$ cat src/rtl/cpu_run_monitor_if.sv
// rtl/cpu_run_monitor_if.sv - CPU snoop signals observed by cpu_run_monitor
interface cpu_run_monitor_if #(
    parameter int ADDR_W = 32,
    parameter int DATA_W = 32
);
    logic              clk_enable;
    logic              active;
    logic [ADDR_W-1:0] instr_address;
    logic [DATA_W-1:0] register_v0;

    modport master (
        output clk_enable,
        output active,
        output instr_address,
        output register_v0
    );

    modport slave (
        input clk_enable,
        input active,
        input instr_address,
        input register_v0
    );
endinterface

$ cat src/rtl/cpu_run_monitor.sv
// rtl/cpu_run_monitor.sv - pass/fail run monitor for CPU directed tests
// Optional misaligned-PC check: define CPU_RUN_MONITOR_ALIGN_CHECK_EN.
module cpu_run_monitor #(
    parameter int                 ADDR_W       = 32,
    parameter int                 DATA_W       = 32,
    parameter int                 CNT_W        = 16,
    parameter logic [ADDR_W-1:0]  RESET_VECTOR = ADDR_W'(32'hBFC00000),
    parameter logic [ADDR_W-1:0]  HALT_ADDR    = '0,
    parameter int                 TIMEOUT      = 1000
) (
    input  logic              clk,
    input  logic              reset_n,
    input  logic              clear,
    cpu_run_monitor_if.slave  cpu,
    input  logic [DATA_W-1:0] expected_v0,
    output logic              done,
    output logic              pass,
    output logic [2:0]        fail_code,
    output logic [CNT_W-1:0]  cycle_count,
    output logic [CNT_W-1:0]  fetch_count,
    output logic [CNT_W-1:0]  branch_count
);

    typedef enum logic [1:0] {
        S_IDLE = 2'd0,
        S_RUN  = 2'd1,
        S_PASS = 2'd2,
        S_FAIL = 2'd3
    } state_t;

    localparam logic [2:0] FC_NONE       = 3'd0;
    localparam logic [2:0] FC_BAD_VECTOR = 3'd1;
    localparam logic [2:0] FC_WRONG_V0   = 3'd2;
    localparam logic [2:0] FC_TIMEOUT    = 3'd3;
    localparam logic [2:0] FC_MISALIGNED = 3'd4;
    localparam logic [2:0] FC_ACTIVE_LOW = 3'd5;

    // Compared zero-extended so a TIMEOUT beyond the counter range simply never fires.
    localparam logic [31:0] TIMEOUT_LAST = 32'(TIMEOUT - 1);

    state_t             state_q, state_d;
    logic               done_q, done_d;
    logic               pass_q, pass_d;
    logic [2:0]         fail_code_q, fail_code_d;
    logic [CNT_W-1:0]   cycle_count_q, cycle_count_d;
    logic [CNT_W-1:0]   fetch_count_q, fetch_count_d;
    logic [CNT_W-1:0]   branch_count_q, branch_count_d;
    logic [ADDR_W-1:0]  prev_addr_q, prev_addr_d;

    logic [ADDR_W-1:0]  seq_addr;
    logic               timeout_hit;

    function automatic logic [CNT_W-1:0] sat_inc(input logic [CNT_W-1:0] v);
        return (&v) ? v : v + CNT_W'(1);
    endfunction

    assign seq_addr    = prev_addr_q + ADDR_W'(4);
    assign timeout_hit = (32'(cycle_count_q) == TIMEOUT_LAST);

    always_comb begin
        state_d        = state_q;
        fail_code_d    = fail_code_q;
        cycle_count_d  = cycle_count_q;
        fetch_count_d  = fetch_count_q;
        branch_count_d = branch_count_q;
        prev_addr_d    = prev_addr_q;

        if (clear) begin
            state_d        = S_IDLE;
            fail_code_d    = FC_NONE;
            cycle_count_d  = '0;
            fetch_count_d  = '0;
            branch_count_d = '0;
            prev_addr_d    = '0;
        end else if (cpu.clk_enable) begin
            case (state_q)
                S_IDLE: begin
                    if (cpu.active) begin
                        if (cpu.instr_address == RESET_VECTOR) begin
                            state_d       = S_RUN;
                            fetch_count_d = CNT_W'(1);
                            prev_addr_d   = cpu.instr_address;
                        end else begin
                            state_d     = S_FAIL;
                            fail_code_d = FC_BAD_VECTOR;
                        end
                    end
                end
                S_RUN: begin
                    // Halt is checked first so it beats a same-edge timeout.
                    if (cpu.instr_address == HALT_ADDR) begin
                        if (cpu.register_v0 == expected_v0) begin
                            state_d = S_PASS;
                        end else begin
                            state_d     = S_FAIL;
                            fail_code_d = FC_WRONG_V0;
                        end
                    end
`ifdef CPU_RUN_MONITOR_ALIGN_CHECK_EN
                    else if (cpu.instr_address[1:0] != 2'b00) begin
                        state_d     = S_FAIL;
                        fail_code_d = FC_MISALIGNED;
                    end
`endif
                    else if (!cpu.active) begin
                        state_d     = S_FAIL;
                        fail_code_d = FC_ACTIVE_LOW;
                    end else if (timeout_hit) begin
                        state_d     = S_FAIL;
                        fail_code_d = FC_TIMEOUT;
                    end else begin
                        cycle_count_d = sat_inc(cycle_count_q);
                        if (cpu.instr_address != prev_addr_q) begin
                            fetch_count_d = sat_inc(fetch_count_q);
                            if (cpu.instr_address != seq_addr) begin
                                branch_count_d = sat_inc(branch_count_q);
                            end
                        end
                        prev_addr_d = cpu.instr_address;
                    end
                end
                default: ;
            endcase
        end

        done_d = (state_d == S_PASS) || (state_d == S_FAIL);
        pass_d = (state_d == S_PASS);
    end

    always_ff @(posedge clk or negedge reset_n) begin
        if (!reset_n) begin
            state_q        <= S_IDLE;
            done_q         <= 1'b0;
            pass_q         <= 1'b0;
            fail_code_q    <= FC_NONE;
            cycle_count_q  <= '0;
            fetch_count_q  <= '0;
            branch_count_q <= '0;
            prev_addr_q    <= '0;
        end else begin
            state_q        <= state_d;
            done_q         <= done_d;
            pass_q         <= pass_d;
            fail_code_q    <= fail_code_d;
            cycle_count_q  <= cycle_count_d;
            fetch_count_q  <= fetch_count_d;
            branch_count_q <= branch_count_d;
            prev_addr_q    <= prev_addr_d;
        end
    end

    assign done         = done_q;
    assign pass         = pass_q;
    assign fail_code    = fail_code_q;
    assign cycle_count  = cycle_count_q;
    assign fetch_count  = fetch_count_q;
    assign branch_count = branch_count_q;

endmodule

$ cat src/flat_wrapper.sv
// flat-port wrapper written by rule: the top's interface ports become plain ports
module cpu_run_monitor_flat 
#(
    parameter int                 ADDR_W       = 32,
    parameter int                 DATA_W       = 32,
    parameter int                 CNT_W        = 16,
    parameter logic [ADDR_W-1:0]  RESET_VECTOR = ADDR_W'(32'hBFC00000),
    parameter logic [ADDR_W-1:0]  HALT_ADDR    = '0,
    parameter int                 TIMEOUT      = 1000
)
  (clk, reset_n, clear, expected_v0, done, pass, fail_code, cycle_count, fetch_count, branch_count, cpu_clk_enable, cpu_active, cpu_instr_address, cpu_register_v0);
  cpu_run_monitor_if #(.ADDR_W(ADDR_W), .DATA_W(DATA_W)) cpu_i ();
  input  logic clk;
  input  logic reset_n;
  input  logic clear;
  input  logic [DATA_W-1:0] expected_v0;
  output logic done;
  output logic pass;
  output logic [2:0] fail_code;
  output logic [CNT_W-1:0] cycle_count;
  output logic [CNT_W-1:0] fetch_count;
  output logic [CNT_W-1:0] branch_count;
  input wire logic [$bits(cpu_i.clk_enable)-1:0] cpu_clk_enable;
  input wire logic [$bits(cpu_i.active)-1:0] cpu_active;
  input wire logic [$bits(cpu_i.instr_address)-1:0] cpu_instr_address;
  input wire logic [$bits(cpu_i.register_v0)-1:0] cpu_register_v0;
  assign cpu_i.clk_enable = cpu_clk_enable;
  assign cpu_i.active = cpu_active;
  assign cpu_i.instr_address = cpu_instr_address;
  assign cpu_i.register_v0 = cpu_register_v0;
  cpu_run_monitor #(.ADDR_W(ADDR_W), .DATA_W(DATA_W), .CNT_W(CNT_W), .RESET_VECTOR(RESET_VECTOR), .HALT_ADDR(HALT_ADDR), .TIMEOUT(TIMEOUT)) u_core (.clk(clk), .reset_n(reset_n), .clear(clear), .cpu(cpu_i), .expected_v0(expected_v0), .done(done), .pass(pass), .fail_code(fail_code), .cycle_count(cycle_count), .fetch_count(fetch_count), .branch_count(branch_count));
endmodule
$ cat config.mk
export PLATFORM = ihp-sg13g2
export DESIGN_NAME = cpu_run_monitor_flat
export DESIGN_NICKNAME = d
export VERILOG_FILES = /design/src/rtl/cpu_run_monitor_if.sv /design/src/rtl/cpu_run_monitor.sv /design/src/flat_wrapper.sv
export SDC_FILE = /design/constraint.sdc
export NUM_CORES = 1
export LEC_CHECK = 0
export ABC_AREA = 1
export BUFFER_PORTS_ARGS = -buffer_cell sg13g2_buf_2
export CAP_MARGIN = 25
export CORE_MARGIN = 20
export CORE_UTILIZATION = 45
export DETAILED_ROUTE_END_ITERATION = 12
export PLACE_DENSITY_LB_ADDON = 0.2
export SLEW_MARGIN = 10
export SYNTH_ARGS = -nofsm -noshare
export SYNTH_HDL_FRONTEND = slang
export SYNTH_SLANG_ARGS = --single-unit
$ cat constraint.sdc
create_clock -name clk -period 6.45 [get_ports clk]
set_clock_uncertainty 0.1 [all_clocks]
set_input_delay 0 -clock clk [delete_from_list [all_inputs] [get_ports clk]]
set_output_delay 0 -clock clk [all_outputs]
set_load 0.05 [all_outputs]
$ cat ihp-sg13g2_excerpts/config.mk
# Excerpt of ihp-sg13g2/config.mk
# A value set with ?= is a default, which the design's own settings replace.
export DONT_USE_CELLS += \
sg13g2_lgcp_1 \
sg13g2_sighold \
sg13g2_slgcp_1 \
sg13g2_dfrbp_2
export IO_PLACER_V ?= Metal2
export IO_PLACER_H ?= Metal3
export MIN_ROUTING_LAYER    ?= Metal2
export MAX_ROUTING_LAYER    ?= Metal5
$ cat ihp-sg13g2_excerpts/tech.lef
# Excerpt of ihp-sg13g2/lef/sg13g2_tech.lef
LAYER Metal1
  TYPE ROUTING ;
  DIRECTION HORIZONTAL ;
  PITCH 0.42 ;
  WIDTH 0.16 ;
END Metal1
LAYER Metal2
  TYPE ROUTING ;
  DIRECTION VERTICAL ;
  PITCH 0.48 ;
  WIDTH 0.20 ;
END Metal2
LAYER Metal3
  TYPE ROUTING ;
  DIRECTION HORIZONTAL ;
  PITCH 0.42 ;
  WIDTH 0.20 ;
END Metal3
LAYER Metal4
  TYPE ROUTING ;
  DIRECTION VERTICAL ;
  PITCH 0.48 ;
  WIDTH 0.20 ;
END Metal4
LAYER Metal5
  TYPE ROUTING ;
  DIRECTION HORIZONTAL ;
  PITCH 0.42 ;
  WIDTH 0.20 ;
END Metal5
# Excerpt of ihp-sg13g2/lef/sg13g2_stdcell.lef
SITE CoreSite
  CLASS CORE ;
  SIZE 0.48 BY 3.78 ;
END CoreSite
$ cat ihp-sg13g2_excerpts/setRC.tcl
# Excerpt of ihp-sg13g2/setRC.tcl
# kohm/um and pF/um, for estimates until the routed wires are extracted.
set_layer_rc -layer Metal2 -resistance 2.53519E-03 -capacitance 1.69121E-04
set_layer_rc -layer Metal3 -resistance 1.54329E-03 -capacitance 1.82832E-04
set_layer_rc -layer Metal4 -resistance 6.31424E-04 -capacitance 1.66454E-04
set_layer_rc -layer Metal5 -resistance 6.84051E-04 -capacitance 8.57431E-05
set_wire_rc -signal -resistance 2.07259E-03 -capacitance 1.73072E-04
set_wire_rc -clock -resistance 2.48603E-03 -capacitance 1.44812E-04
$ cat ihp-sg13g2_excerpts/cells.lib
/* Parts of the Liberty data used for synthesis and timing (excerpt, values as in the source). It
   holds, for a selection of cell families, the type with the most instances after synthesis of the
   first run. Some cells of the worst setup path after synthesis of the first run are included.
   Delay tables are given for some arcs of that path, cut to the rows and columns near its slews and
   loads. Other cells, attributes and tables are omitted. */
/* ihp-sg13g2/lib/sg13g2_stdcell_typ_1p20V_25C.lib */
library (sg13g2_stdcell_typ_1p20V_25C) {
  delay_model : table_lookup;
  capacitive_load_unit (1,pf);
  leakage_power_unit : "1pW";
  time_unit : "1ns";
  voltage_unit : "1V";
  nom_temperature : 25;
  nom_voltage : 1.2;
  operating_conditions (sg13g2_stdcell_typ_1p20V_25C) {
    process : 1;
    temperature : 25;
    voltage : 1.2;
  }
  lu_table_template (TIMING_DELAY_7x7ds1) {
    variable_1 : input_net_transition;
    variable_2 : total_output_net_capacitance;
  }
  cell (sg13g2_a21oi_2) {
    area : 14.5152;
    pin (Y) {
      direction : "output";
      function : "!((A1*A2)+B1)";
      timing () {
        related_pin : "A1";
        timing_sense : negative_unate;
        timing_type : combinational;
        cell_fall (TIMING_DELAY_7x7ds1) {
          index_1 ("0.0186, 0.0966");
          index_2 ("0.001, 0.0468");
          values ( \
            "0.0360945, 0.133629", \
            "0.0637239, 0.17566" \
          );
        }
      }
    }
    pin (A1) {
      direction : "input";
      capacitance : 0.00581304;
    }
    pin (A2) {
      direction : "input";
      capacitance : 0.00608028;
    }
    pin (B1) {
      direction : "input";
      capacitance : 0.00564011;
    }
  }
  cell (sg13g2_buf_8) {
    area : 23.5872;
    pin (X) {
      direction : "output";
      function : "A";
      timing () {
        related_pin : "A";
        timing_sense : positive_unate;
        timing_type : combinational;
        cell_rise (TIMING_DELAY_7x7ds1) {
          index_1 ("0.0186, 0.0966, 0.174");
          index_2 ("0.001, 0.1872, 0.312");
          values ( \
            "0.0558704, 0.128711, 0.172578", \
            "0.0936785, 0.167695, 0.211413", \
            "0.118276, 0.194256, 0.23788" \
          );
        }
      }
    }
    pin (A) {
      direction : "input";
      capacitance : 0.00856578;
    }
  }
  cell (sg13g2_dfrbpq_1) {
    area : 48.9888;
    cell_leakage_power : 510.516;
    pin (Q) {
      direction : "output";
      function : "IQ";
      timing () {
        related_pin : "CLK";
        timing_sense : non_unate;
        timing_type : rising_edge;
        cell_rise (TIMING_DELAY_7x7ds1) {
          index_1 ("0.0186, 0.0966, 0.174");
          index_2 ("0.039, 0.0648");
          values ( \
            "0.264872, 0.336742", \
            "0.303134, 0.374646", \
            "0.328671, 0.400172" \
          );
        }
      }
    }
    pin (CLK) {
      direction : "input";
      capacitance : 0.00276968;
    }
    pin (D) {
      direction : "input";
      capacitance : 0.00141962;
    }
    pin (RESET_B) {
      direction : "input";
      capacitance : 0.00508666;
    }
    ff (IQ,IQN) {
      clear : "RESET_B'";
      clocked_on : "CLK";
      next_state : "D";
    }
  }
  cell (sg13g2_inv_1) {
    area : 5.4432;
    cell_leakage_power : 63.0032;
    pin (Y) {
      direction : "output";
      function : "!(A)";
    }
    pin (A) {
      direction : "input";
      capacitance : 0.00286745;
    }
  }
  cell (sg13g2_inv_2) {
    area : 7.2576;
    pin (Y) {
      direction : "output";
      function : "!(A)";
      timing () {
        related_pin : "A";
        timing_sense : negative_unate;
        timing_type : combinational;
        cell_rise (TIMING_DELAY_7x7ds1) {
          index_1 ("0.0186, 0.0966, 0.174");
          index_2 ("0.001, 0.0468, 0.078");
          values ( \
            "0.0178818, 0.0843021, 0.127549", \
            "0.0336635, 0.126716, 0.171697", \
            "0.0413265, 0.160105, 0.210484" \
          );
        }
      }
    }
    pin (A) {
      direction : "input";
      capacitance : 0.00567488;
    }
  }
  cell (sg13g2_nand2_1) {
    area : 7.2576;
    cell_leakage_power : 81.2456;
    pin (Y) {
      direction : "output";
      function : "!(A*B)";
      timing () {
        related_pin : "B";
        timing_sense : negative_unate;
        timing_type : combinational;
        cell_fall (TIMING_DELAY_7x7ds1) {
          index_1 ("0.174, 0.3294");
          index_2 ("0.001, 0.0234, 0.039");
          values ( \
            "0.0739712, 0.196359, 0.264002", \
            "0.0923331, 0.247586, 0.323694" \
          );
        }
      }
    }
    pin (A) {
      direction : "input";
      capacitance : 0.00288593;
    }
    pin (B) {
      direction : "input";
      capacitance : 0.00297812;
    }
  }
  cell (sg13g2_nor2_1) {
    area : 7.2576;
    cell_leakage_power : 82.9235;
    pin (Y) {
      direction : "output";
      function : "!(A+B)";
    }
    pin (A) {
      direction : "input";
      capacitance : 0.00304068;
    }
    pin (B) {
      direction : "input";
      capacitance : 0.00291906;
    }
  }
}
---- Word-level counts from Yosys, hierarchy flattened ----
Index checks and enable logic that the tools add are counted.
storage, ports and cells
  register bits after elaboration ......... 87
  output and inout bits ................... 53
  word-level logic and storage cells ...... 103
  input port bits ......................... 101
operators by class
  add/sub/neg operators ................... 4
  mux-type cells .......................... 52
  equal/unequal tests ..................... 22
  reductions and logical operators ........ 17
operators by type and width
  operator                 number
  $mux W16                 25
  $mux W32                 7
  $ne A32 B32 Y1           2
  $pmux W32 S2             1
  $add A16 B1 Y16 const B  3
  $reduce_and A16 Y1       3
  $add A32 B3 Y32 const B  1
  $eq A32 B32 Y1           1
  $eq A32 B32 Y1 const B   1
  $logic_not A32 Y1        1
  $pmux W16 S2             1
  $mux W3                  8
  $ne A3 B3 Y1 const B     6
  $eq A16 B10 Y1 const B   1
  $mux W2                  7
  $reduce_and A6 Y1        2
  $reduce_bool A2 Y1       5
  $reduce_and A9 Y1        1
  $ne A2 B2 Y1 const B     4
  $reduce_and A8 Y1        1
  $reduce_and A7 Y1        1
  $ne A3 B2 Y1 const B     2
  $pmux W3 S2              1
  $ne A5 B3 Y1 const B     1
  8 further kinds          9

---- Logic depth before layout (Yosys ltp) ----
Gate-level depths: netlist of the first run.
  word-level depth ........................ 10
  mapped depth ............................ 33
  depth with buffers taken out ............ 33

---- Worst setup path after synthesis of the first run ----
No wires, ideal clock.
  path kind ............................... flip-flop to flip-flop
  start point ............................. register u_core.branch_count_q[0] (netlist: u_core.branch_count[0])
  end point ............................... register u_core.branch_count_q[13] (netlist: u_core.branch_count[13])
  period minus slack after synthesis ...... 2502 ps
  library setup time ...................... 119 ps
  buffers on the path ..................... 1
  arrival ................................. 2283 ps
  path slack .............................. 3948 ps
  cell stages (with the launch flop) ...... 34
  data required time ...................... 6231 ps
  cell sequence ........................... dfrbpq_1 -> nand2_1 -> inv_1 -> nand2_1 -> inv_1 -> nand2_1 -> inv_1 -> nand2_1 -> inv_1 -> nand2_1 -> inv_1 -> nand2_1 -> inv_1 -> nand2_1 -> inv_1 -> nand2_1 -> inv_1 -> nand2_1 -> inv_2 -> nand2_1 -> inv_1 -> nand2_1 -> inv_2 -> nand2_1 -> inv_1 -> nand2_1 -> inv_2 -> nand2_1 -> inv_1 -> a21oi_2 -> nand2_2 -> buf_8 -> nand3_1 -> nand2_1
between the ends
  longest elaborated chain between the ends .. 10
  elaborated cells between the ends (all ways) .. 13
  those cells by class .................... add/sub (1); eq/ne (1); mux (9); reduce/logical (2)
ends and longest elaborated chain
  element                 RTL line                text
  from (decl)             cpu_run_monitor.sv:47   logic [CNT_W-1:0] branch_count_q, branch_count_d;
  from (signal assigned)  cpu_run_monitor.sv:147  branch_count_q <= branch_count_d;
  $add A16 B1 Y16         cpu_run_monitor.sv:54   return (&v) ? v : v + CNT_W'(1);
  $mux W16                cpu_run_monitor.sv:54
  $mux W16                cpu_run_monitor.sv:115  if (cpu.instr_address != seq_addr) begin
  $mux W16                cpu_run_monitor.sv:113  if (cpu.instr_address != prev_addr_q) begin
  $mux W16                cpu_run_monitor.sv:108  end else if (timeout_hit) begin
  $mux W16                cpu_run_monitor.sv:105  else if (!cpu.active) begin
  $mux W16                cpu_run_monitor.sv:91   if (cpu.instr_address == HALT_ADDR) begin
  $mux W16                cpu_run_monitor.sv:76   case (state_q)
  $mux W16                cpu_run_monitor.sv:75   end else if (cpu.clk_enable) begin
  $mux W16                cpu_run_monitor.sv:68   if (clear) begin
Several ways; a longest one is shown, not always the timed one. The select of a mux whose other input is x is not followed.
A chain may end at the register's enable or synchronous reset.

---- Worst setup path in the final report of the first run ----
  start point ............................. register u_core.prev_addr_q[2]
  end point ............................... register u_core.branch_count_q[8] (netlist: u_core.branch_count[8])
between the ends
  longest elaborated chain between the ends .. 4
  elaborated cells between the ends (all ways) .. 6
  those cells by class .................... add/sub (1); eq/ne (2); reduce/logical (3)
ends and longest elaborated chain
  element                          RTL line                text
  from (decl)                      cpu_run_monitor.sv:48   logic [ADDR_W-1:0] prev_addr_q, prev_addr_d;
  from (signal assigned)           cpu_run_monitor.sv:148  prev_addr_q <= prev_addr_d;
  $add A32 B3 Y32                  cpu_run_monitor.sv:57   assign seq_addr = prev_addr_q + ADDR_W'(4);
  $ne A32 B32 Y1                   cpu_run_monitor.sv:115
  $reduce_bool A2 Y1 (no line)     -
  $reduce_and A8 Y1 (no line) (*)  -
Every way passes the cells marked *; elsewhere a longest branch is shown, timed or not.

---- Cells and area after synthesis of the first run, for the excerpt's cell types ----
instances and area
  cell type         number  total area (um^2)
  nand2_1           94      682.2
  inv_1             88      479.0
  dfrbpq_1          86      4213.0
  nor2_1            64      464.5
  inv_2             4       29.0
  buf_8             2       47.2
  a21oi_2           1       14.5
  other types (24)  392     4162.2
  total             731     10091.6

---- Worst setup path after synthesis of the first run, arc by arc ----
No wires, ideal clock.
launch
  path kind ............................... flip-flop to flip-flop
  clock arrival at the launching flip-flop .. 0.0000 ns
arc by arc
  cell type          arc       edge in and out  input slew (ns)  fanout  load (pF)  arc delay (ns)  output arrival (ns)
  dfrbpq_1           CLK -> Q  rise -> rise     0.0000           5       0.0621     0.3202          0.3202
  nand2_1            B -> Y    rise -> fall     0.2582           1       0.0028     0.0953          0.4155
  inv_1              A -> Y    fall -> rise     0.0657           3       0.0089     0.0598          0.4753
  nand2_1            A -> Y    rise -> fall     0.0523           1       0.0028     0.0483          0.5236
  inv_1              A -> Y    fall -> rise     0.0565           3       0.0089     0.0566          0.5802
  nand2_1            A -> Y    rise -> fall     0.0506           1       0.0028     0.0477          0.6279
  inv_1              A -> Y    fall -> rise     0.0565           3       0.0089     0.0566          0.6845
  nand2_1            A -> Y    rise -> fall     0.0506           1       0.0028     0.0477          0.7322
  inv_1              A -> Y    fall -> rise     0.0565           3       0.0089     0.0566          0.7888
  nand2_1            A -> Y    rise -> fall     0.0506           1       0.0028     0.0477          0.8365
  inv_1              A -> Y    fall -> rise     0.0565           3       0.0089     0.0566          0.8931
  nand2_1            A -> Y    rise -> fall     0.0506           1       0.0028     0.0477          0.9408
  [... 10 more ...]  -         -                -                -       -          -               -
  inv_2              A -> Y    fall -> rise     0.0712           3       0.0089     0.0431          1.5121
  nand2_1            A -> Y    rise -> fall     0.0351           1       0.0028     0.0429          1.5550
  inv_1              A -> Y    fall -> rise     0.0565           3       0.0089     0.0566          1.6116
  nand2_1            A -> Y    rise -> fall     0.0506           1       0.0056     0.0602          1.6718
  inv_2              A -> Y    fall -> rise     0.0712           3       0.0089     0.0431          1.7149
  nand2_1            A -> Y    rise -> fall     0.0351           1       0.0028     0.0429          1.7578
  inv_1              A -> Y    fall -> rise     0.0565           4       0.0154     0.0784          1.8362
  a21oi_2            A1 -> Y   rise -> fall     0.0750           9       0.0287     0.1213          1.9575
  nand2_2            B -> Y    fall -> rise     0.1291           8       0.0319     0.1174          2.0749
  buf_8              A -> X    rise -> rise     0.0948           10      0.0292     0.1040          2.1789
  nand3_1            A -> Y    rise -> fall     0.0313           1       0.0029     0.0596          2.2384
  nand2_1            B -> Y    fall -> rise     0.0688           1       0.0014     0.0444          2.2829
end of the path
  arrival ................................. 2.2829 ns
  data required time ...................... 6.2311 ns
  path slack .............................. 3.9483 ns

==> results.py, run 1 <==
metrics = {
    "place": {
        "io_buffers": 153,
        "dpl.cell_count": 904,
        "dpl_cell_area_um2": 11600,
        "place.gp.congestion": 0.627,
        "hpwl_mm": 19.3,
        "dp_slack_ns": 3.44,
    },
    "finish": {
        "diodes": 0,
        "postLayoutCellArea_um2": 13000,
        "final_cells": 969,
        "area_growth_pct": 28.7,
        "fin_nets": 1062,
        "drive_above_1_share_pct": 19.5,
    },
    "timing": {
        "worst_pin_slew_ns": 0.311,
        "fin_setup_tns_ns": 0,
        "post-route-min-period_ns": 3.08,
        "relSlewSlack_pct": 87.6,
        "holdWs_ns": 0.0394,
        "finalMaxSlewViolations": 0,
        "fin_crit_sh_pct": 47.8,
        "drv_fanout": 1,
        "finalHoldViolations": 0,
        "rsz0062_at_grt": "no",
        "fin_ws_ns": 3.37,
        "finalSetupViolations": 0,
        "fmax_mhz": 325,
    },
    "die": {
        "coreArea_um2": 21400,
        "fp.dieH_um": 190,
        "fp.dieW_um": 190,
        "n_tap_cell": 0,
        "die-area_um2": 36000,
        "rows": 38,
        "start_util_pct": 47.1,
        "io_pins": 154,
    },
    "clock_network": {
        "cts_buffers": 17,
        "clk_latency_ns": 0.30,
        "clockBufferDepth": 2,
        "cts_tree": "done",
        "htree_num_levels": 4,
        "cts_root_buf": "buf_8",
        "clk_pin_slew_ns": 0.03,
        "clock_sinks": 86,
        "cts.repair.resized": 0,
    },
    "global_routing": {
        "grt_usage_pct": 9.10,
        "grt_pass1_vias": 5898,
        "grt_max_degree": 17,
        "antenna_found_initial": 0,
        "grt_overflow": 0,
        "grt_pass1_wl_mm": 38.2,
    },
    "hold_path": {
        "worstHoldPathCells": 7,
        "min_to": "u_core.state_q[0]$_DFF_PN0_",
        "hold_class": "input port to flop",
        "min_from": "expected_v0[2]",
    },
    "worst_setup_path": {
        "rr_worst_depth": 21,
        "crit_top_cell": "nor3_2",
        "start_kind": "flop",
        "arrival_ns": 3.16,
        "crit_chain": "nand2_2, nor3_2, nand4_1, nor3_2, nand3_1, nor3_2, nand4_1, nor3_2, nand3_1, nor2_1, inv_1, xnor2_1, nor2b_1, nand2_1, nor2_2, nand3_1, nand2_2, buf_1, nand2_2, nand2_1, nand2_1",
        "r2r_end": "u_core.branch_count[8]$_DFFE_PN0P_",
        "slowest_stage": "nand4_1",
        "r2r_start": "u_core.prev_addr_q[2]$_DFFE_PN0P_",
        "worst_ep_required_time_ns": 6.53,
        "crit_type": "flop to flop",
        "crit_path_max_incr_delay_ns": 0.24,
        "cp_max_fo": 8,
        "endpoint_kind": "flop",
        "rrSetupSlack_ns": 3.37,
        "crit_buf_inv": 2,
        "cp_top_family": "simple AND/OR/NAND/NOR gates",
    },
    "logic_synthesis": {
        "synth_area_leaders": "dfrbpq_1 (42%), xnor2_1 (8.9%), nand3_1 (7.6%)",
        "yosysTopAreaCellShare_pct": 41.7,
        "synth_area_um2": 10100,
        "syn_avg_cell_area_um2": 13.8,
        "yosys_warnings": 1,
        "synth_compound_area_share_pct": 8.23,
        "synth_area_leader_cell": "dfrbpq_1",
        "yosys.cell_types.count": 31,
        "synth_comb_area_leader": "simple AND/OR/NAND/NOR gates",
        "yosys-mux-area-fraction_pct": 0,
        "ys_seq_area_share_pct": 41.7,
        "ys_ff_latch": 86,
        "synth_xor_area_share_pct": 10.4,
        "syn_nets": 832,
        "syn_inst": 731,
        "yosys.area_share.simple_pct": 32.4,
    },
    "detailed_routing": {
        "drcViolationCount": 0,
        "topRoutingLayerUsed": "Metal5",
        "wl_per_cell_um": 24.9,
        "drt_wl_total_mm": 24.2,
        "wl_metal3_mm": 10.8,
        "drt-initial-drc-count": 434,
        "via_per_inst": 5.99,
        "drt-pass1-iter-count": 4,
        "ant_nets": 0,
        "wirelength_metal2_mm": 12.1,
        "num_vias": 5800,
        "wl_metal4_mm": 1.20,
    },
    "power_and_ir_drop": {
        "p_per_area_nw_per_um2": 120,
        "leakagePower_nw": 610,
        "ir_drop_mv": 1.65,
    },
    "status": {
        "status": "finished with violations",
        "violations": "max-fanout violations",
    },
    "flow_run": {
        "cap_violations": 0,
    },
}
## where the power goes
group | internal (mW) | total [mW] | switching, mW
clock | 0.376 | 0.548 | 0.172
sequential | 0.774 | 0.799 | 0.0252
combinational | 0.0911 | 0.216 | 0.125
## how the worst max path moves through the flow
stage / depth (start not counted) / from / slack (ns) / to
2_1_floorplan: 33 / u_core.branch_count[0]$_DFFE_PN0P_ / 3.95 / u_core.branch_count[13]$_DFFE_PN0P_
3_3_place_gp: 21 / u_core.prev_addr_q[2]$_DFFE_PN0P_ / 3.62 / u_core.branch_count[10]$_DFFE_PN0P_
3_5_place_dp: 22 / u_core.prev_addr_q[2]$_DFFE_PN0P_ / 3.44 / u_core.branch_count[8]$_DFFE_PN0P_
4_1_cts: 21 / u_core.prev_addr_q[2]$_DFFE_PN0P_ / 3.43 / u_core.branch_count[8]$_DFFE_PN0P_
5_1_grt: 20 / u_core.prev_addr_q[2]$_DFFE_PN0P_ / 3.02 / u_core.branch_count[11]$_DFFE_PN0P_
6_report: 21 / u_core.prev_addr_q[2]$_DFFE_PN0P_ / 3.37 / u_core.branch_count[8]$_DFFE_PN0P_
## cells in the mapped netlist
master	number
nand2_1	94
o21ai_1	47
nand3_1	85
a221oi_1	6
inv_4	2
nor4_1	15
or2_1	1
nor2_2	3
inv_2	4
nand4_1	30
xor2_1	10
buf_4	3
nor3_2	6
nand2_2	3
and2_1	3
a22oi_1	2
dfrbpq_1	86
dlygate4sd2_1	1
a21oi_2	1
a21oi_1	24
and3_1	3
nor3_1	42
nor2b_1	10
buf_1	13
nand2b_1	13
buf_8	2
nand3b_1	3
inv_1	88
a21o_1	5
xnor2_1	62
nor2_1	64
## placed cells by master, fill, tap and decap left out, drive strengths merged
cell / instances
buf: 209
nand2b: 13
inv: 104
or2: 1
nand4: 30
nor2b: 10
nor2: 67
and3: 3
nand3b: 3
nor4: 15
nand2: 97
nand3: 85
a22oi: 2
a221oi: 6
xor2: 10
o21ai: 47
and2: 3
a21oi: 25
nor3: 48
a21o: 5
dfrbpq: 86
xnor2: 62
dlygate4sd3: 38
## registers in the layout, summed over array words and instances, names as in the netlist
| signal | cells |
|---|---|
| u_core.done | 1 |
| u_core.fetch_count | 16 |
| u_core.fail_code | 3 |
| u_core.prev_addr_q | 32 |
| u_core.branch_count | 16 |
| u_core.cycle_count | 16 |
| u_core.pass | 1 |
| u_core.state_q | 1 |
## repair_timing
item | 4_1_cts | 5_1_grt
hold buffers | 38 | 0
setup buffers | 0 | 0
endpoints found under the hold margin | 43 | 0
## per-stage QoR
stage / power [mW] / util (%)
final: 1.56 / 60.6
after global routing: 1.62 / 60.6
after CTS: 1.57 / 60.6
after detailed placement: 1.00 / 53.9
after global placement: 0.998 / 53.9
after floorplan: 0.927 / -
## per-layer routing
| metal | global-route usage [%] | vias up |
|---|---|---|
| Metal1 | - | 2981 |
| Metal4 | 0.334 | 2 |
| Metal5 | 0 | - |
| Metal2 | 22.6 | 2606 |
| Metal3 | 14.4 | 211 |
## kinds of logic (layout without fill, tap and decap cells)
| family | Yosys count | after routing |
|---|---|---|
| AO/OA/AOI/OAI | 85 | 85 |
| XOR/XNOR | 72 | 72 |
| buffers and inverters | 113 | 351 |
| flip-flops | 86 | 86 |
| AND/OR/NAND/NOR | 375 | 375 |
## worst min-delay path: stages
cell	delay, ns
buf_2	0.05
xnor2_1	0.06
nand4_1	0.04
nor2_1	0.04
nand4_1	0.07
o21ai_1	0.07
nand2_1	0.04
## cell type report
| type | count | area (um^2) |
|---|---|---|
| inverter | 94 | 530 |
| timing repair buffer | 230 | 2290 |
| multi-input combinational | 532 | 5150 |
| clock inverter | 10 | 54.4 |
| sequential | 86 | 4210 |
| fill | 1137 | 8460 |
| clock buffer | 17 | 749 |
(Power assumes the default switching activity.)
==> run 2, diff against run 1 <==
Settings changed: ABC_AREA 1 to 0.
Clock period 6.45 ns to 3.2 ns, I/O delays scaled along.
==> results.py, run 2 <==
metrics = {
    "status": {
        "status": "finished with violations",
        "violations": "max-fanout violations",
    },
    "worst_setup_path": {
        "r2r_start": "u_core.prev_addr_q[2]$_DFFE_PN0P_",
        "rrSetupSlack_ns": 0.36,
        "slowest_stage": "nand4_1",
        "endpoint_kind": "flop",
        "cp_max_fo": 8,
        "crit_path_max_incr_delay_ns": 0.42,
        "worst_ep_required_time_ns": 3.28,
        "start_kind": "flop",
        "arrival_ns": 2.92,
        "rr_worst_depth": 10,
        "crit_chain": "and4_1, nand4_1, nor4_1, xnor2_1, or4_1, or4_1, nor4_2, buf_1, nor3_2, mux2_1",
        "r2r_end": "u_core.branch_count[12]$_DFFE_PN0P_",
        "crit_type": "flop to flop",
        "crit_top_cell": "or4_1",
    },
    "detailed_routing": {
        "drt_wl_total_mm": 25.6,
        "drt-initial-drc-count": 339,
        "drcViolationCount": 0,
        "wl_per_cell_um": 27.5,
        "ant_nets": 0,
        "drt-pass1-iter-count": 4,
        "via_per_inst": 6.11,
        "num_vias": 5675,
    },
    "finish": {
        "drive_above_1_share_pct": 21.0,
        "final_cell_mix": "buf_2 (154), nand2_1 (100), dfrbpq_1 (86)",
        "area_growth_pct": 22.4,
        "fin_nets": 1022,
        "mostFrequentLayoutCell": "buf_2",
        "diodes": 0,
        "largest_reg_flops": 32,
        "top_register": "u_core.prev_addr_q",
        "fill_cells": 1306,
    },
    "power_and_ir_drop": {
        "p_comb_share_pct": 10.9,
        "pwr-share-clk_pct": 37.3,
        "p_per_area_nw_per_um2": 223,
        "p_int_mw": 2.42,
        "leakagePower_nw": 712,
        "ir_drop_mv": 3.45,
        "p_sw_share_pct": 19.0,
        "power.switching_uw": 567,
        "p_seq_share_pct": 51.9,
    },
    "die": {
        "n_tap_cell": 0,
        "fp.dieH_um": 196,
        "io_pins": 154,
        "rows": 40,
        "fp.dieW_um": 196,
        "start_util_pct": 46.6,
        "die-area_um2": 38400,
        "coreArea_um2": 23500,
    },
    "logic_synthesis": {
        "synth_area_um2": 11000,
        "ys_ff_latch": 86,
        "syn_nets": 823,
        "netlist_top_cells_count": "nand2_1 (100), dfrbpq_1 (86), xnor2_1 (66)",
        "syn_inst": 722,
        "yosysTopAreaCellShare_pct": 38.5,
        "synth_area_leaders": "dfrbpq_1 (38%), xnor2_1 (8.7%), nand2_1 (6.6%)",
        "syn_avg_cell_area_um2": 15.2,
        "synth_area_leader_cell": "dfrbpq_1",
        "yosys.cell_types.count": 38,
        "ys_seq_area_share_pct": 38.5,
        "synth_ff_type": "dfrbpq_1",
        "synth_most_common_cell": "nand2_1",
        "yosys_warnings": 1,
    },
    "place": {
        "dp_slack_ns": 0.409,
        "place.gp.congestion": 0.680,
        "hpwl_mm": 20.6,
        "io_buffers": 153,
    },
    "timing": {
        "worst_pin_slew_ns": 0.443,
        "fin_ws_ns": 0.363,
        "fin_setup_tns_ns": 0,
        "finalMaxSlewViolations": 0,
        "post-route-min-period_ns": 2.84,
        "finalHoldViolations": 0,
        "drv_fanout": 1,
        "relSlewSlack_pct": 82.3,
        "fmax_mhz": 352,
        "fin_crit_sh_pct": 88.7,
        "rsz0062_at_grt": "no",
        "finalSetupViolations": 0,
    },
    "clock_network": {
        "clk_latency_ns": 0.30,
        "postCtsSetupBuffers": 0,
        "cts_tree": "done",
        "clock_sinks": 86,
        "cts_hold_buf": 38,
        "cts_root_buf": "buf_8",
        "cts.repair.resized": 0,
        "clk_pin_slew_ns": 0.03,
        "clockBufferDepth": 2,
        "htree_num_levels": 4,
        "cts_buffers": 17,
    },
    "global_routing": {
        "grt_usage_pct": 8.87,
        "grt_pass1_vias": 5857,
        "metal2_usage_pct": 21.2,
        "grt_util_metal3_pct": 14.9,
        "grt_overflow": 0,
        "grt_max_degree": 17,
        "grtUsagemetal4_pct": 0.0688,
        "top_usage_layer": "Metal2",
        "grt_pass1_wl_mm": 39.5,
        "antenna_found_initial": 0,
    },
    "hold_path": {
        "worstHoldPathCells": 4,
        "min_from": "cpu_instr_address[0]",
        "min_to": "u_core.prev_addr_q[0]$_DFFE_PN0P_",
        "hold_class": "input port to flop",
    },
    "flow_run": {
        "cap_violations": 0,
    },
}
## run 2: cell types whose count changed after synthesis, moves of 13 or more
cell / before / now
and4_1: 0 / 14
buf_1: 13 / 27
buf_8: 2 / 15
inv_1: 88 / 16
nand3_1: 85 / 43
nor3_1: 42 / 18
xor2_1: 10 / 32
## run 2: final cells by class
type / count / area (um^2) / area share [%]
clock inverters: 10 / 54.4 / 0.406
repair buffers: 231 / 2300 / 17.2
clock buffers: 17 / 749 / 5.59
flip-flops and latches: 86 / 4210 / 31.4
inverters: 16 / 87.1 / 0.650
multi-input cells: 569 / 6000 / 44.8
## run 2: per-stage QoR
step	cells	hold slack (ns)	power [mW]	cell area [um^2]	utilization, %
after floorplan	722	-0.00299	1.75	11000	-
after global placement	864	0.0971	1.85	12000	50.9
after detailed placement	864	0.0976	1.85	12000	50.9
after CTS	929	0.157	3.00	13400	57.0
after global routing	929	0.163	3.08	13400	57.0
final	929	0.175	2.99	13400	57.0
## run 2: kinds of logic (layout without fill, tap and decap cells)
family,after synthesis,count (layout),share of synthesized area (%)
mux,14,14,2.35
buf+inv,67,274,6.76
simple gates,363,363,31.3
compound gates,94,94,8.15
xor+xnor,98,98,13.0
flops,86,86,38.5
## run 2: power groups by stage
stage	logic (mW)	registers, mW	clock network [mW]
2_1_floorplan	0.200	1.55	0
3_3_place_gp	0.287	1.56	0
3_5_place_dp	0.293	1.56	0
4_1_cts	0.323	1.55	1.13
5_1_grt	0.355	1.55	1.17
6_report	0.324	1.55	1.11
## run 2: layer usage
layer	vias up	wire (um)
Metal4	2	697
Metal1	2956	-
Metal5	-	19
Metal3	135	12000
Metal2	2582	12800
## run 2: worst max-delay path: cells and delay by family (launching register included)
| kind | cells | cell delay [ns] |
|---|---|---|
| multiplexers | 1 | 0.13 |
| flip-flops | 1 | 0.25 |
| XOR/XNOR | 1 | 0.12 |
| buffers and inverters | 1 | 0.27 |
| AND/OR/NAND/NOR | 7 | 1.86 |
## run 2: worst max path at each step
| stage | startpoint | end | depth (start not counted) |
|---|---|---|---|
| 2_1_floorplan | u_core.prev_addr_q[2]$_DFFE_PN0P_ | u_core.branch_count[1]$_DFFE_PN0P_ | 13 |
| 3_3_place_gp | u_core.prev_addr_q[2]$_DFFE_PN0P_ | u_core.branch_count[12]$_DFFE_PN0P_ | 10 |
| 3_5_place_dp | u_core.prev_addr_q[2]$_DFFE_PN0P_ | u_core.branch_count[12]$_DFFE_PN0P_ | 10 |
| 4_1_cts | u_core.prev_addr_q[2]$_DFFE_PN0P_ | u_core.branch_count[13]$_DFFE_PN0P_ | 10 |
| 5_1_grt | u_core.prev_addr_q[2]$_DFFE_PN0P_ | u_core.branch_count[12]$_DFFE_PN0P_ | 10 |
| 6_report | u_core.prev_addr_q[2]$_DFFE_PN0P_ | u_core.branch_count[12]$_DFFE_PN0P_ | 10 |
==> run 3, diff against run 2 <==
Settings changed: CTS_BUF_LIST set to sg13g2_buf_2 sg13g2_buf_4 sg13g2_buf_8.
==> results.py, run 3 (same netlist as run 2, synthesis figures left out) <==
metrics = {
    "worst_setup_path": {
        "crit_chain": "and4_1, nand4_1, nor4_1, xnor2_1, or4_1, or4_1, nor4_2, buf_1, nor3_2, mux2_1",
        "cp_top_family": "simple AND/OR/NAND/NOR gates",
        "slowest_stage": "nand4_1",
        "worst_ep_required_time_ns": 3.22,
        "start_kind": "flop",
        "crit_buf_inv": 1,
        "endpoint_kind": "flop",
        "crit_type": "flop to flop",
        "arrival_ns": 2.85,
        "crit_path_max_incr_delay_ns": 0.42,
        "cp_max_fo": 8,
        "crit_top_cell": "or4_1",
    },
    "place": {
        "dpl.cell_count": 864,
        "place.gp.congestion": 0.680,
        "dp_slack_ns": 0.409,
        "io_buffers": 153,
        "hpwl_mm": 20.6,
        "dpl_cell_area_um2": 12000,
    },
    "finish": {
        "final_cell_mix": "buf_2 (154), nand2_1 (100), dfrbpq_1 (86)",
        "mostFrequentLayoutCell": "buf_2",
        "multi_input_area_um2": 6000,
        "diodes": 0,
        "final_cells": 927,
        "fill_cells": 1332,
        "largest_reg_flops": 32,
        "postLayoutCellArea_um2": 13000,
        "regArea_um2": 4210,
        "drive_above_1_share_pct": 21.0,
        "utilization_pct": 55.4,
        "area_growth_pct": 18.9,
        "fin_nets": 1020,
        "top_register": "u_core.prev_addr_q",
    },
    "timing": {
        "holdWs_ns": 0.193,
        "fin_setup_tns_ns": 0,
        "finalSetupViolations": 0,
        "post-route-min-period_ns": 2.83,
        "fin_crit_sh_pct": 88.5,
        "fin_ws_ns": 0.368,
        "relSlewSlack_pct": 81.9,
        "worst_pin_slew_ns": 0.455,
        "rsz0062_at_grt": "no",
        "finalMaxSlewViolations": 0,
        "finalHoldViolations": 0,
        "drv_fanout": 1,
        "fmax_mhz": 353,
    },
    "die": {
        "fp.dieH_um": 196,
        "n_tap_cell": 0,
        "coreArea_um2": 23500,
        "fp.dieW_um": 196,
        "die-area_um2": 38400,
        "start_util_pct": 46.6,
        "rows": 40,
        "io_pins": 154,
    },
    "clock_network": {
        "htree_num_levels": 4,
        "clk_pin_slew_ns": 0.03,
        "cts_root_buf": "buf_8",
        "postCtsSetupBuffers": 0,
        "clock_sinks": 86,
        "clk_latency_ns": 0.23,
        "cts_buffers": 17,
        "cts_tree": "done",
        "clockBufferDepth": 2,
    },
    "global_routing": {
        "antenna_found_initial": 0,
        "grt_max_degree": 17,
        "grt_usage_pct": 8.83,
        "grt_pass1_wl_mm": 39.2,
        "grt_overflow": 0,
        "grt_pass1_vias": 5829,
    },
    "detailed_routing": {
        "wl_metal4_um": 756,
        "ant_nets": 0,
        "wl_metal3_mm": 12.1,
        "drcViolationCount": 0,
        "drt_wl_total_mm": 25.5,
        "num_vias": 5645,
        "drt-initial-drc-count": 336,
        "drt-pass1-iter-count": 4,
        "wirelength_metal2_mm": 12.7,
        "wl_per_cell_um": 27.5,
        "via_per_inst": 6.09,
    },
    "flow_run": {
        "cap_violations": 0,
    },
    "power_and_ir_drop": {
        "leakagePower_nw": 724,
        "ir_drop_mv": 3.42,
        "p_per_area_nw_per_um2": 196,
        "total_power_mw": 2.56,
    },
    "status": {
        "status": "finished with violations",
        "violations": "max-fanout violations",
    },
    "hold_path": {
        "hold_class": "flop to flop",
    },
}
-- run 3: cell types whose count changed in the layout (fill, tap and decap cells not counted), sizes merged --
| cell | previous run | this run |
|---|---|---|
| dlygate4sd3 | 38 | 36 |
-- run 3: metal layers --
metal | global-route usage [%] | part of all wire (%)
Metal5 | 0 | 0
Metal2 | 20.9 | 50
Metal4 | 0.0688 | 3.0
Metal3 | 15.0 | 47
-- run 3: worst paths after layout --
| path | cells after the start | slack [ns] | startpoint | endpoint |
|---|---|---|---|---|
| worst max-delay path | 10 | 0.37 | u_core.prev_addr_q[2]$_DFFE_PN0P_ | u_core.branch_count[12]$_DFFE_PN0P_ |
| max in group asynchronous | 6 | 1.84 | reset_n | u_core.prev_addr_q[20]$_DFFE_PN0P_ |
| worst min register to register | 2 | 0.19 | u_core.prev_addr_q[0]$_DFFE_PN0P_ | u_core.prev_addr_q[0]$_DFFE_PN0P_ |
| worst min-delay path | 2 | 0.19 | u_core.prev_addr_q[0]$_DFFE_PN0P_ | u_core.prev_addr_q[0]$_DFFE_PN0P_ |
| min in group asynchronous | 2 | 0.26 | reset_n | u_core.cycle_count[2]$_DFFE_PN0P_ |
| worst max register to register | 10 | 0.37 | u_core.prev_addr_q[2]$_DFFE_PN0P_ | u_core.branch_count[12]$_DFFE_PN0P_ |
-- run 3: what timing repair did --
item	4_1_cts	5_1_grt
endpoints found under the hold margin	45	0
hold buffers	36	0
endpoints found under the setup margin	0	0
resized for setup	0	0
-- run 3: report_power, final --
| part | internal (mW) | switching (mW) | total, mW |
|---|---|---|---|
| sequential | 1.51 | 0.0388 | 1.55 |
| clock | 0.396 | 0.290 | 0.686 |
| combinational | 0.150 | 0.172 | 0.322 |
-- run 3: area by class of cell --
class | instances | area share, %
Timing Repair Buffer | 229 | 17.4
Sequential cell | 86 | 32.3
Clock buffer | 17 | 3.08
Multi-Input combinational cell | 569 | 46.1
Clock inverter | 10 | 0.418
Inverter | 16 | 0.669
-- run 3: worst min-delay path: stages (launching register included) --
cell and delay, ns:
dfrbpq_1 0.18, nand2_1 0.04, o21ai_1 0.04
